File: src/rtl/spi_lcd_frame_ctrl.sv
// spi_lcd_frame_ctrl: frames SPI bytes into LCD commands, queues character writes, reports status.
// Ports:
//   clk, rst_n             clock and synchronous active-low reset
//   ssel                   SPI chip select (active low); high marks a frame boundary
//   rx_valid, rx_byte      received byte level-valid and data from the SPI slave
//   tx_byte                status byte shifted back on MISO
//   lcd_wr_valid/ready     handshake for the LCD buffer write port
//   lcd_wr_addr/data       head-of-FIFO address and character
//   busy                   clear engine armed/active or FIFO non-empty
module spi_lcd_frame_ctrl #(
   parameter int          ADDR_W   = 5,
   parameter int          FIFO_AW  = 2,
   parameter logic [7:0]  CLR_CHAR = 8'h20
) (
   input  logic              clk,
   input  logic              rst_n,
   input  logic              ssel,
   input  logic              rx_valid,
   input  logic [7:0]        rx_byte,
   output logic [7:0]        tx_byte,
   output logic              lcd_wr_valid,
   input  logic              lcd_wr_ready,
   output logic [ADDR_W-1:0] lcd_wr_addr,
   output logic [7:0]        lcd_wr_data,
   output logic              busy
);
   localparam int DEPTH = 1 << FIFO_AW;
   typedef enum logic [1:0] {IDLE, ADDR, DATA, DISCARD} state_t;
   state_t state, state_n;
   logic rx_valid_q, synced, rx_stb, cmd_stb, data_req;
   logic [ADDR_W-1:0] wr_ptr, clr_addr;
   logic clr_arm, clr_act, ovf, bad, stat_rd, sticky_clr;
   logic [ADDR_W+7:0] mem [DEPTH];
   logic [ADDR_W+7:0] push_word;
   logic [FIFO_AW-1:0] rd_idx, wr_idx;
   logic [FIFO_AW:0] count;
   logic [3:0] cnt4;
   logic empty, full, pop, push, clr_push, drop;
   // synced blocks byte strobes after a mid-frame reset until ssel has been seen high
   assign rx_stb     = rx_valid & ~rx_valid_q & ~ssel & synced;
   assign cmd_stb    = rx_stb & (state == IDLE);
   assign data_req   = rx_stb & (state == DATA);
   assign empty      = count == '0;
   assign full       = count == (FIFO_AW+1)'(DEPTH);
   assign pop        = ~empty & lcd_wr_ready;
   assign clr_push   = clr_act & ~full;
   // data bytes lose to a pending/active clear and to a full FIFO (pre-pop count)
   assign drop       = data_req & (clr_arm | clr_act | full);
   assign push       = clr_push | (data_req & ~drop);
   assign push_word  = clr_act ? {clr_addr, CLR_CHAR} : {wr_ptr, rx_byte};
   assign sticky_clr = ssel & stat_rd;
   assign cnt4       = 4'(count);
   assign lcd_wr_valid = ~empty;
   assign {lcd_wr_addr, lcd_wr_data} = empty ? '0 : mem[rd_idx];
   assign busy       = clr_arm | clr_act | ~empty;
   always_ff @(posedge clk) begin
      if (!rst_n) state <= IDLE;
      else        state <= state_n;
   end
   always_comb begin
      state_n = state;
      if (ssel)
         state_n = IDLE;
      else if (rx_stb)
         case (state)
            IDLE:    state_n = (rx_byte == 8'h01) ? ADDR : DISCARD;
            ADDR:    state_n = DATA;
            default: state_n = state;
         endcase
   end
   always_ff @(posedge clk) begin
      rx_valid_q <= rx_valid;
      if (!rst_n) begin
         synced   <= ssel;
         wr_ptr   <= '0;
         clr_addr <= '0;
         clr_arm  <= 1'b0;
         clr_act  <= 1'b0;
         ovf      <= 1'b0;
         bad      <= 1'b0;
         stat_rd  <= 1'b0;
         rd_idx   <= '0;
         wr_idx   <= '0;
         count    <= '0;
         tx_byte  <= '0;
      end else begin
         synced <= synced | ssel;
         if (push) begin
            mem[wr_idx] <= push_word;
            wr_idx      <= wr_idx + FIFO_AW'(1);
         end
         if (pop) rd_idx <= rd_idx + FIFO_AW'(1);
         count <= count + (FIFO_AW+1)'(push) - (FIFO_AW+1)'(pop);
         if (rx_stb && state == ADDR) wr_ptr <= rx_byte[ADDR_W-1:0];
         else if (data_req)          wr_ptr <= wr_ptr + ADDR_W'(1);
         if (clr_push) begin
            clr_act  <= clr_addr != '1;
            clr_addr <= clr_addr + ADDR_W'(1);
         end
         if (clr_arm && empty && !clr_act) begin
            clr_arm  <= 1'b0;
            clr_act  <= 1'b1;
            clr_addr <= '0;
         end
         // a CLEAR during an active sweep restarts it in place rather than re-arming
         if (cmd_stb && rx_byte == 8'h02) begin
            if (clr_act) begin
               clr_addr <= '0;
               clr_act  <= 1'b1;
            end else
               clr_arm <= 1'b1;
         end
         ovf     <= (ovf & ~sticky_clr) | drop;
         bad     <= (bad & ~sticky_clr) | (cmd_stb & (rx_byte == 8'h00 || rx_byte > 8'h03));
         stat_rd <= (stat_rd & ~sticky_clr) | (cmd_stb & rx_byte == 8'h03);
         tx_byte <= {clr_arm | clr_act, ovf, bad, full, cnt4};
      end
   end
endmodule
File: config.mk
export PLATFORM = ihp-sg13g2
export DESIGN_NAME = spi_lcd_frame_ctrl
export DESIGN_NICKNAME = d
export VERILOG_FILES = /design/src/rtl/spi_lcd_frame_ctrl.sv
export SDC_FILE = /design/constraint.sdc
export NUM_CORES = 1
export LEC_CHECK = 0
export BUFFER_PORTS_ARGS = -buffer_cell sg13g2_buf_2
export CORE_MARGIN = 20
export CORE_UTILIZATION = 45
export CTS_CLUSTER_SIZE = 4
export DETAILED_ROUTE_END_ITERATION = 10
export GPL_TIMING_DRIVEN = 0
export PLACE_DENSITY = 0.61
export SLEW_MARGIN = 30
export SYNTH_ARGS = -nofsm -noshare
export SYNTH_HDL_FRONTEND = slang
export SYNTH_SLANG_ARGS = --single-unit
export TNS_END_PERCENT = 100
File: constraint.sdc
create_clock -name clk -period 1.3 [get_ports clk]
set_input_delay 0.26 -clock clk [delete_from_list [all_inputs] [get_ports clk]]
set_output_delay 0.26 -clock clk [all_outputs]
set_load 0.02 [all_outputs]
==> results by stage, run 1 <==
Run status:
- The flow ran to the end, but the final reports show violations.
- The final reports fail on max-fanout violations, negative setup slack.

Finish:
- Once layout is done, the placed cells without fillers occupy 0.0102 sq mm.
- In the final layout, the share of cells above drive strength 1 is 0.207.
- The count of fill cells added during filler insertion is 882.
- 0 antenna diodes ended up in the layout.
- The share of the core filled with cells is 0.602.
- Compared with the post-synthesis result, the final layout area differs by 29.3%.
- The layout net count is ~590.

Power and ir drop:
- Of the total power, the clock network draws 0.304.
- The power density over cell area is 535 mW/mm^2.
- The switching part of the total power is 0.148.
- IR analysis of the VDD net gives a maximum drop of 4.71 mV.
- Cell internal power was estimated by the tool at approximately 0.0047 W.
- The overall power of the completed layout is about 0.0055 W.
- The register share of total power is 0.669.
- In this run the power spent charging and discharging nets is between 0.0008 and 0.0009 W.
- The fraction of power consumed by combinational cells is 0.027.
- The static power due to leakage is 488 nW.

Synth:
- Averaged over all synthesized cells, the footprint is 20.2 sq um.
- The synthesized netlist cell count is about 400.
- In this run the cell area of the synthesized design comes to 0.00790 sq mm.
- The dominant synthesized flop cell is sg13g2_dfrbpq_1.
- The distinct cell type count of the synthesized netlist is 37.
- After synthesis the netlist holds a flip-flop and latch count of 87.
- The Yosys warning count is 1.
- The register area share after synthesis is 0.539.

Floorplan:
- The I/O pin total is 36.
- The floorplan step defined a die boundary enclosing 0.0298 sq mm.
- The tap cell count is 0.
- After floorplanning, the core was divided into 34 placement rows.
- From left edge to right edge, the die measures between 150 and 200 um.
- The standard cell core area is approximately 0.017 sq mm.
- The effective utilization at floorplan is 0.466.
- The floorplan step set the die height to 173 um.

Critical path:
- The signal arrival time at the worst endpoint is approximately 1.1 ns.
- The worst flop-to-flop path startpoint is clr_arm.
- Across all register-to-register paths, the minimum setup slack is -0.03 ns.
- For the worst setup path, the data required time is 1.04 ns.
- The nature of the critical path endpoint is a primary output.
- The type of the worst setup path is register to primary output.
- Of all nets on the critical path, the largest fanout is 3.
- The worst setup path is launched from a register.

Route:
- The detailed router finished its first iteration with 170 violations.
- The detailed router put a total of 7840 um of wire on Metal2.
- The routed design has 14900 um of wire.
- In the routed layout, each cell is associated on average with a via count of 5.58.
- After detailed routing, the Metal3 layer carries 6670 um of wire.
- After detailed routing, the Metal4 layer carries around 360 um of wire.
- The detailed router placed between 3k and 4k vias in this run.
- The first TritonRoute pass finished after 4 iterations.
- Dividing the detail-routed wire length by the instance count gives 25.6 um.
- The residual DRC count is 0.
- The detail route stage leaves a number of antenna-violating nets equal to 0.

GRT:
- The initial antenna violation count was 0.
- The total congestion overflow is 0.
- The first global-routing pass estimated between 20000 and 25000 um of wire.
- The total global routing track utilization is 0.0701.
- The number of global-route vias before repair came to between 3k and 4k.
- The maximum number of pins on one net before global-route repair is 17.

Placement:
- Port buffering added 31 buffers.
- OpenSTA, run right after detailed placement, puts the worst setup slack at -0.436 ns.
- The instance area at placement is 0.00893 sq mm.
- The congestion estimate from routability-driven global placement came to ~0.48.
- Detailed placement ended at an HPWL of approximately 11000 um.

Timing:
- Across all setup checks in the final design, the least slack found is -0.0895 ns.
- The max-slew violation count is 0.
- In the final timing run, aggregate negative setup slack is -0.847 ns.
- After layout, the minimum clock period comes to approximately 1.4 ns.
- Setup repair after global routing could not meet its margin everywhere.
- The post-route clock period utilization is 1.07.
- The clock arrives with 0.00454 ns of skew.
- In this run the tightest slew margin relative to its limit is 0.831.
- At the pin with the least slew margin, the transition time is 0.423 ns.
- The total count of hold-check failures in the final report is 0.
- Setup violations remaining at the end of the flow were counted as 19.
- The number of max-fanout violations in the final report is 1.
- The fmax is just over 700 MHz.

Min path:
- The path class of the tightest hold or removal check is input pin to register.
- The worst hold path begins at rx_valid.

CTS:
- The buffer levels on the longest clock path is 2.
- The root buffer cell chosen for the clock tree is sg13g2_buf_4.
- TritonCTS built the clock tree.
- The clock-pin slew on the worst setup and hold paths is roughly 0.030 ns.
- The number of buffers added by the clock tree synthesis step is 17.
- The clock insertion delay at the later pin of the skew report is approximately 0.34 ns.
- The number of levels in the clock H-tree is 4.
- Counting every sink on the clock net gives 87.

Run:
- The number of max-cap violations is 0.
==> what timing repair did <==
action / in CTS / in global routing
hold buffers: 0 / 0
endpoints found under the setup margin: 73 / 65
pin swaps: 7 / 8
setup buffers: 21 / 13
gates resized for setup: 57 / 30
==> final timing paths <==
check,cells after the start,end
max,5,lcd_wr_data[0]
min,1,rx_valid_q
max reg2reg,8,mem[3][9]
min reg2reg,1,tx_byte[6]
==> cells in the mapped netlist (2+ instances only) <==
cell type	number	area [sq um]
sg13g2_inv_1	10	54.4
sg13g2_and4_1	2	29.0
sg13g2_nor2b_1	42	381
sg13g2_a21oi_1	17	154
sg13g2_nor2_2	5	54.4
sg13g2_mux4_1	13	495
sg13g2_nand4_1	7	76.2
sg13g2_xor2_1	5	72.6
sg13g2_or2_1	2	18.1
sg13g2_buf_1	10	72.6
sg13g2_and2_1	5	45.4
sg13g2_nor2_1	29	210
sg13g2_nand3_1	10	90.7
sg13g2_nand2b_2	2	29.0
sg13g2_mux2_1	29	526
sg13g2_nand2b_1	6	54.4
sg13g2_dfrbpq_1	87	4260
sg13g2_a21o_1	25	318
sg13g2_buf_2	11	99.8
sg13g2_nand3b_1	5	63.5
sg13g2_a221oi_1	5	72.6
sg13g2_a22oi_1	5	54.2
sg13g2_nor3_1	8	72.6
sg13g2_nor4_1	4	43.5
sg13g2_buf_4	2	29.0
sg13g2_nand2_1	17	123
sg13g2_o21ai_1	10	90.7
sg13g2_xnor2_1	5	72.6
sg13g2_buf_8	6	142
==> registers in the layout, summed over array words and instances (netlist names), named ones only <==
register / count
mem: 52
tx_byte: 7
clr_addr: 5
wr_ptr: 5
count: 3
rd_idx: 2
state: 2
wr_idx: 2
bad: 1
clr_act: 1
clr_arm: 1
ovf: 1
rx_valid_q: 1
stat_rd: 1
synced: 1
==> layout make-up <==
type,instances,area [sq um],area share
Clock inverter,9,49.0,0.00479
Multi-Input combinational cell,263,3290,0.321
Timing Repair Buffer,80,1160,0.113
Inverter,11,67.1,0.00657
Tie cell,88,639,0.0625
Buffer,25,356,0.0348
Clock buffer,17,392,0.0383
Sequential cell,87,4270,0.418
==> cells in the final DEF (no fill, tap or decap), drive strengths merged <==
master	netlist	routed
nor2b	42	42
a21oi	17	17
nand3	10	10
nand2b	8	8
dfrbpq	87	87
and4	2	2
nor4	5	5
xnor2	5	5
mux4	13	13
a22oi	5	5
buf	29	122
nor3	8	8
tielo	1	1
o21ai	10	10
or2	3	3
mux2	29	29
a221oi	5	5
nand2	17	17
nand3b	5	5
tiehi	1	87
or3	1	1
nor2	34	34
inv	11	20
and2	5	5
or4	1	1
and3	1	1
nand4	7	7
a21o	25	25
xor2	5	5
==> critical path, stage by stage (launching register included) <==
cell	delay, ns
sg13g2_dfrbpq_2	0.20
sg13g2_buf_1	0.09
sg13g2_buf_8	0.09
sg13g2_mux4_1	0.24
sg13g2_nor2b_1	0.08
sg13g2_buf_2	0.09
==> stage by stage <==
stage	instances	hold WS, ns
2_1_floorplan	478	0.260
3_3_place_gp	509	0.269
3_5_place_dp	526	0.271
4_1_cts	571	0.0163
5_1_grt	580	0.00507
6_report	580	0.0282
==> kinds of logic after synthesis <==
logic type      Yosys count  synth area share
simple gates            149             0.173
compound gates           62            0.0872
xor+xnor                 10            0.0184
mux                      42             0.129
buf+inv                  40            0.0512
flops                    87             0.539
other cells               2           0.00184
==> per-layer routing <==
| metal | GRT usage | up-vias | share of wire |
|---|---|---|---|
| Metal2 | 0.167 | 1453 | 0.53 |
| Metal5 | 0 | - | 0 |
| Metal3 | 0.118 | 48 | 0.45 |
| Metal1 | - | 1737 | - |
| Metal4 | 0 | 0 | 0.024 |
==> power by group through the flow <==
stage                     Clock [W]  Combinational, W  Sequential [W]
after floorplan                   0         0.0000974         0.00369
after global placement            0          0.000133         0.00369
after global routing        0.00180          0.000167         0.00365
final                       0.00166          0.000149         0.00365
after CTS                   0.00169          0.000143         0.00365
after detailed placement          0          0.000138         0.00369
(Power assumes the default switching activity.)
==> run 2, diff against run 1 <==
--- a/config.mk
+++ b/config.mk
@@ -11,7 +11,7 @@
 export CTS_CLUSTER_SIZE = 4
 export DETAILED_ROUTE_END_ITERATION = 10
 export GPL_TIMING_DRIVEN = 0
-export PLACE_DENSITY = 0.61
+export PLACE_DENSITY = 0.64
 export SLEW_MARGIN = 30
 export SYNTH_ARGS = -nofsm -noshare
 export SYNTH_HDL_FRONTEND = slang
==> constraint.sdc (replaced) <==
create_clock -name clk -period 1.13 [get_ports clk]
set_input_delay 0.226 -clock clk [delete_from_list [all_inputs] [get_ports clk]]
set_output_delay 0.226 -clock clk [all_outputs]
set_load 0.02 [all_outputs]
==> results by stage, run 2 (synthesis gave the netlist of run 1 again) <==
GRT:
- The maximum number of pins on one net before global-route repair is 17 (unchanged).
- The wire length of the first global-routing pass is 23600 um (+3.4%).
- The number of global-route vias before repair is 3442 (+0.41%).
- The total global routing track utilization came to 0.0722 (+0.00207).
- The initial antenna violation count is 0 (unchanged).
- The total congestion overflow is 0 (unchanged).

CTS:
- The number of levels in the clock H-tree came to 4 (unchanged).
- The clock-pin slew on the worst setup and hold paths came to 0.04 ns (about the same).
- The clock insertion delay at the later pin of the skew report is 0.34 ns (about the same).
- The number of clock sinks is 87 (unchanged).
- The buffer levels on the longest clock path was 2 (unchanged).
- TritonCTS built the clock tree.
- CTS placed an instance of sg13g2_buf_4 at the clock tree root.
- The number of buffers added by the clock tree synthesis step is 17 (unchanged).

Min path:
- The start point of the worst min-delay path is ssel.
- The cell depth of the worst min-delay path was 2 (+1).
- For hold timing, the worst endpoint is synced.
- The path class of the lowest-slack min-delay path is input pin to register.

Placement:
- The number of cells after detailed placement was 526 (unchanged).
- The routability-driven placement congestion ratio is 0.481 (+0.67%).
- The total of buffers placed on input and output ports is 31 (unchanged).
- The post-DP HPWL is 10800 um (+0.67%).

Route:
- The residual DRC count is 0 (unchanged).
- The via count is 3332 (+2.9%).
- The Metal4 routed wirelength is 209 um (-41%).
- The iteration count of the initial detailed-routing pass was 6 (+2).
- The wire length on Metal3 is 6870 um (+3.1%).
- The starting DRC count in detailed routing is 149 (-12%).
- The routed length per placed instance came to 26.0 um (+1.5%).
- The total routed wire length on the Metal2 layer is 8520 um (+8.7%).
- The post-detailed-route via-to-cell ratio was 5.55 (-0.53%).
- The remaining antenna violation count came to 0 (unchanged).
- The final wirelength was 15600 um (+5.0%).

Finish:
- The area growth from synthesis to layout is 36.3%.
- In the layout the commonest cells are sg13g2_tiehi (87), sg13g2_dfrbpq_1 (81), sg13g2_buf_8 (45).
- The most common library cell in the layout ignoring fill and taps is sg13g2_tiehi.
- The largest registers in the layout are mem x52, tx_byte x7.
- The count of fill cells added during filler insertion is 811 (-8.0%).
- The non-filler instance count after layout is 600 (+3.4%).
- The layout net count is 606 (+3.4%).
- The share of the core filled with cells is 0.635 (+0.0325).
- mem holds more flip-flops than any other register.
- The flip-flop count of the largest register after layout is 52 (unchanged).
- The antenna diode count is 0 (unchanged).
- The fraction of layout cells with a size suffix above 1 is 0.265 (+0.0581).

Critical path:
- The critical path goes through buf_8 > buf_16 > mux4_1 > nor2b_2 > buf_8.
- The count of cells along the worst register-to-register path was 10 (+2).
- The critical path is of the register to primary output type.
- The top cell family by delay on the critical path is buffers and inverters.
- The endpoint required time on the critical path was 0.90 ns (-0.14 ns).
- The cell with the largest stage delay on the worst path is sg13g2_dfrbpq_2.
- The startpoint identified for the worst register-to-register timing path is state[1].
- The nature of the critical path endpoint is a primary output.
- The startpoint type of the worst setup path is a register.
- In this run the critical register-to-register path is captured at mem[3][4].
- The largest stage delay on the critical path is 0.20 ns (-0.04 ns).
- The reg-to-reg setup timing slack is -0.16 ns (-0.13 ns).
- The signal arrival time at the worst endpoint came to 1.11 ns (-0.02 ns).
- The number of buffer and inverter instances along the worst setup path is 3 (unchanged).
- The most frequent cell on the critical path is sg13g2_buf_8.
- The worst-path maximum fanout is 8 (+5).

Run status:
- The final reports fail on max-fanout violations, negative setup slack.
- The run finished, with violations left.

Run:
- The number of max-cap violations was 0 (unchanged).

Timing:
- The worst max-slew margin expressed relative to the limit is 0.806 (-0.0255).
- Counting I/O delays and the setup requirement, the final critical path takes around 1.3 ns.
- The fmax is 748 MHz.
- The number of max-fanout violations in the final report is 1 (unchanged).
- The final setup violation count came to 81 (+62).
- The minimum setup slack in the final design is -0.207 ns (-0.118 ns).
- Setup repair after global routing could not meet its margin everywhere.
- Dividing the final minimum period by the clock period gives 1.18.
- The total count of hold-check failures in the final report is 0 (unchanged).
- The setup skew after layout is 0.00801 ns (+0.00347 ns).
- The max-slew violation count is 0 (unchanged).
- The actual transition at the worst max-transition pin is 0.487 ns (+0.0639 ns).

Power and ir drop:
- The static power due to leakage was 474 nW (-3.0%).
- The overall power of the completed layout came to 0.00631 W (+15%).
- The fraction of power consumed by combinational cells was 0.031 (+0.004).
- The part of the power in the clock network is 0.302 (-0.002).
- The register share of total power came to 0.667 (-0.002).
- The power density over cell area is 585 mW/mm^2 (+9.5%).
- The switching part of the total power is 0.148 (about the same).
- The switching power is 0.000936 W (+15%).
- The cell-internal power is 0.00537 W (+15%).
- The peak supply drop came to 9.20 mV (+95%).

Floorplan:
- The I/O pin total was 36 (unchanged).
- The y dimension of the die came to 173 um (unchanged).
- The standard cell core area was 0.0170 sq mm (unchanged).
- The total die area came to 0.0298 sq mm (unchanged).
- The floorplan die width is 173 um (unchanged).
- The tap cell count is 0 (unchanged).
- The effective utilization at floorplan is 0.466 (unchanged).
- The placement row count is 34 (unchanged).
## run 2: changes by cell type in the layout (fill, tap and decap cells not counted), sizes merged
cell / change
buf: +19
dlygate4sd3: +1
## run 2: power groups by stage
stage	Sequential, W	Clock [W]	Combinational, W
floorplan	0.00425	0	0.000113
global route	0.00420	0.00207	0.000218
CTS	0.00420	0.00195	0.000174
global placement	0.00425	0	0.000154
finish	0.00421	0.00191	0.000195
detailed placement	0.00425	0	0.000160
## run 2: worst register-to-register path, stage by stage, from the launching register on
cell             delay, ns
sg13g2_dfrbpq_1       0.19
sg13g2_buf_8          0.08
sg13g2_buf_8          0.06
sg13g2_buf_16         0.07
sg13g2_inv_8          0.02
sg13g2_nor4_2         0.17
sg13g2_nand3_1        0.13
sg13g2_buf_4          0.12
sg13g2_nor2_2         0.10
sg13g2_buf_2          0.13
sg13g2_a21o_1         0.11
## run 2: layer usage
metal	part of all wire	global-route usage	vias to the layer above
Metal1	-	-	1769
Metal2	0.55	0.177	1522
Metal3	0.44	0.118	41
Metal4	0.013	0	0
Metal5	0	0	-
## run 2: area by class of cell
| cell class | count | area (sq um) | share of cell area |
|---|---|---|---|
| flip-flops and latches | 87 | 4270 | 0.397 |
| clock buffers | 17 | 392 | 0.0364 |
| tie cells | 88 | 639 | 0.0593 |
| repair buffers | 99 | 1570 | 0.145 |
| plain buffers | 26 | 374 | 0.0347 |
| multi-input cells | 263 | 3390 | 0.315 |
| inverters | 11 | 85.3 | 0.00792 |
| clock inverters | 9 | 49.0 | 0.00455 |
## run 2: stage by stage
step           setup WS [ns]  area (sq um)  hold WS [ns]  setup TNS [ns]
3_3_place_gp          -0.351          8820         0.269          -20.36
2_1_floorplan       -0.00906          8540         0.258         -0.0792
3_5_place_dp          -0.556          8940         0.271          -30.81
4_1_cts               -0.227         10200        0.0735          -10.33
5_1_grt               -0.271         10800        0.0752          -14.35
6_report              -0.207         10800        0.0928          -10.00
## run 2: how the worst max path moves through the flow
stage | endpoint | slack [ns] | cells after the start
final | lcd_wr_data[2] | -0.21 | 5
after detailed placement | lcd_wr_data[3] | -0.56 | 9
after floorplan | mem[1][11] | -0.009 | 8
after global routing | lcd_wr_data[2] | -0.27 | 5
after CTS | lcd_wr_data[7] | -0.23 | 8
after global placement | mem[1][7] | -0.35 | 7
## run 2: timing repair
action,CTS,global route
hold buffers,1,0
endpoints found under the hold margin,1,0
setup buffers,29,25
pin swaps,16,27
setup endpoints to repair,82,85
gates resized for setup,74,61
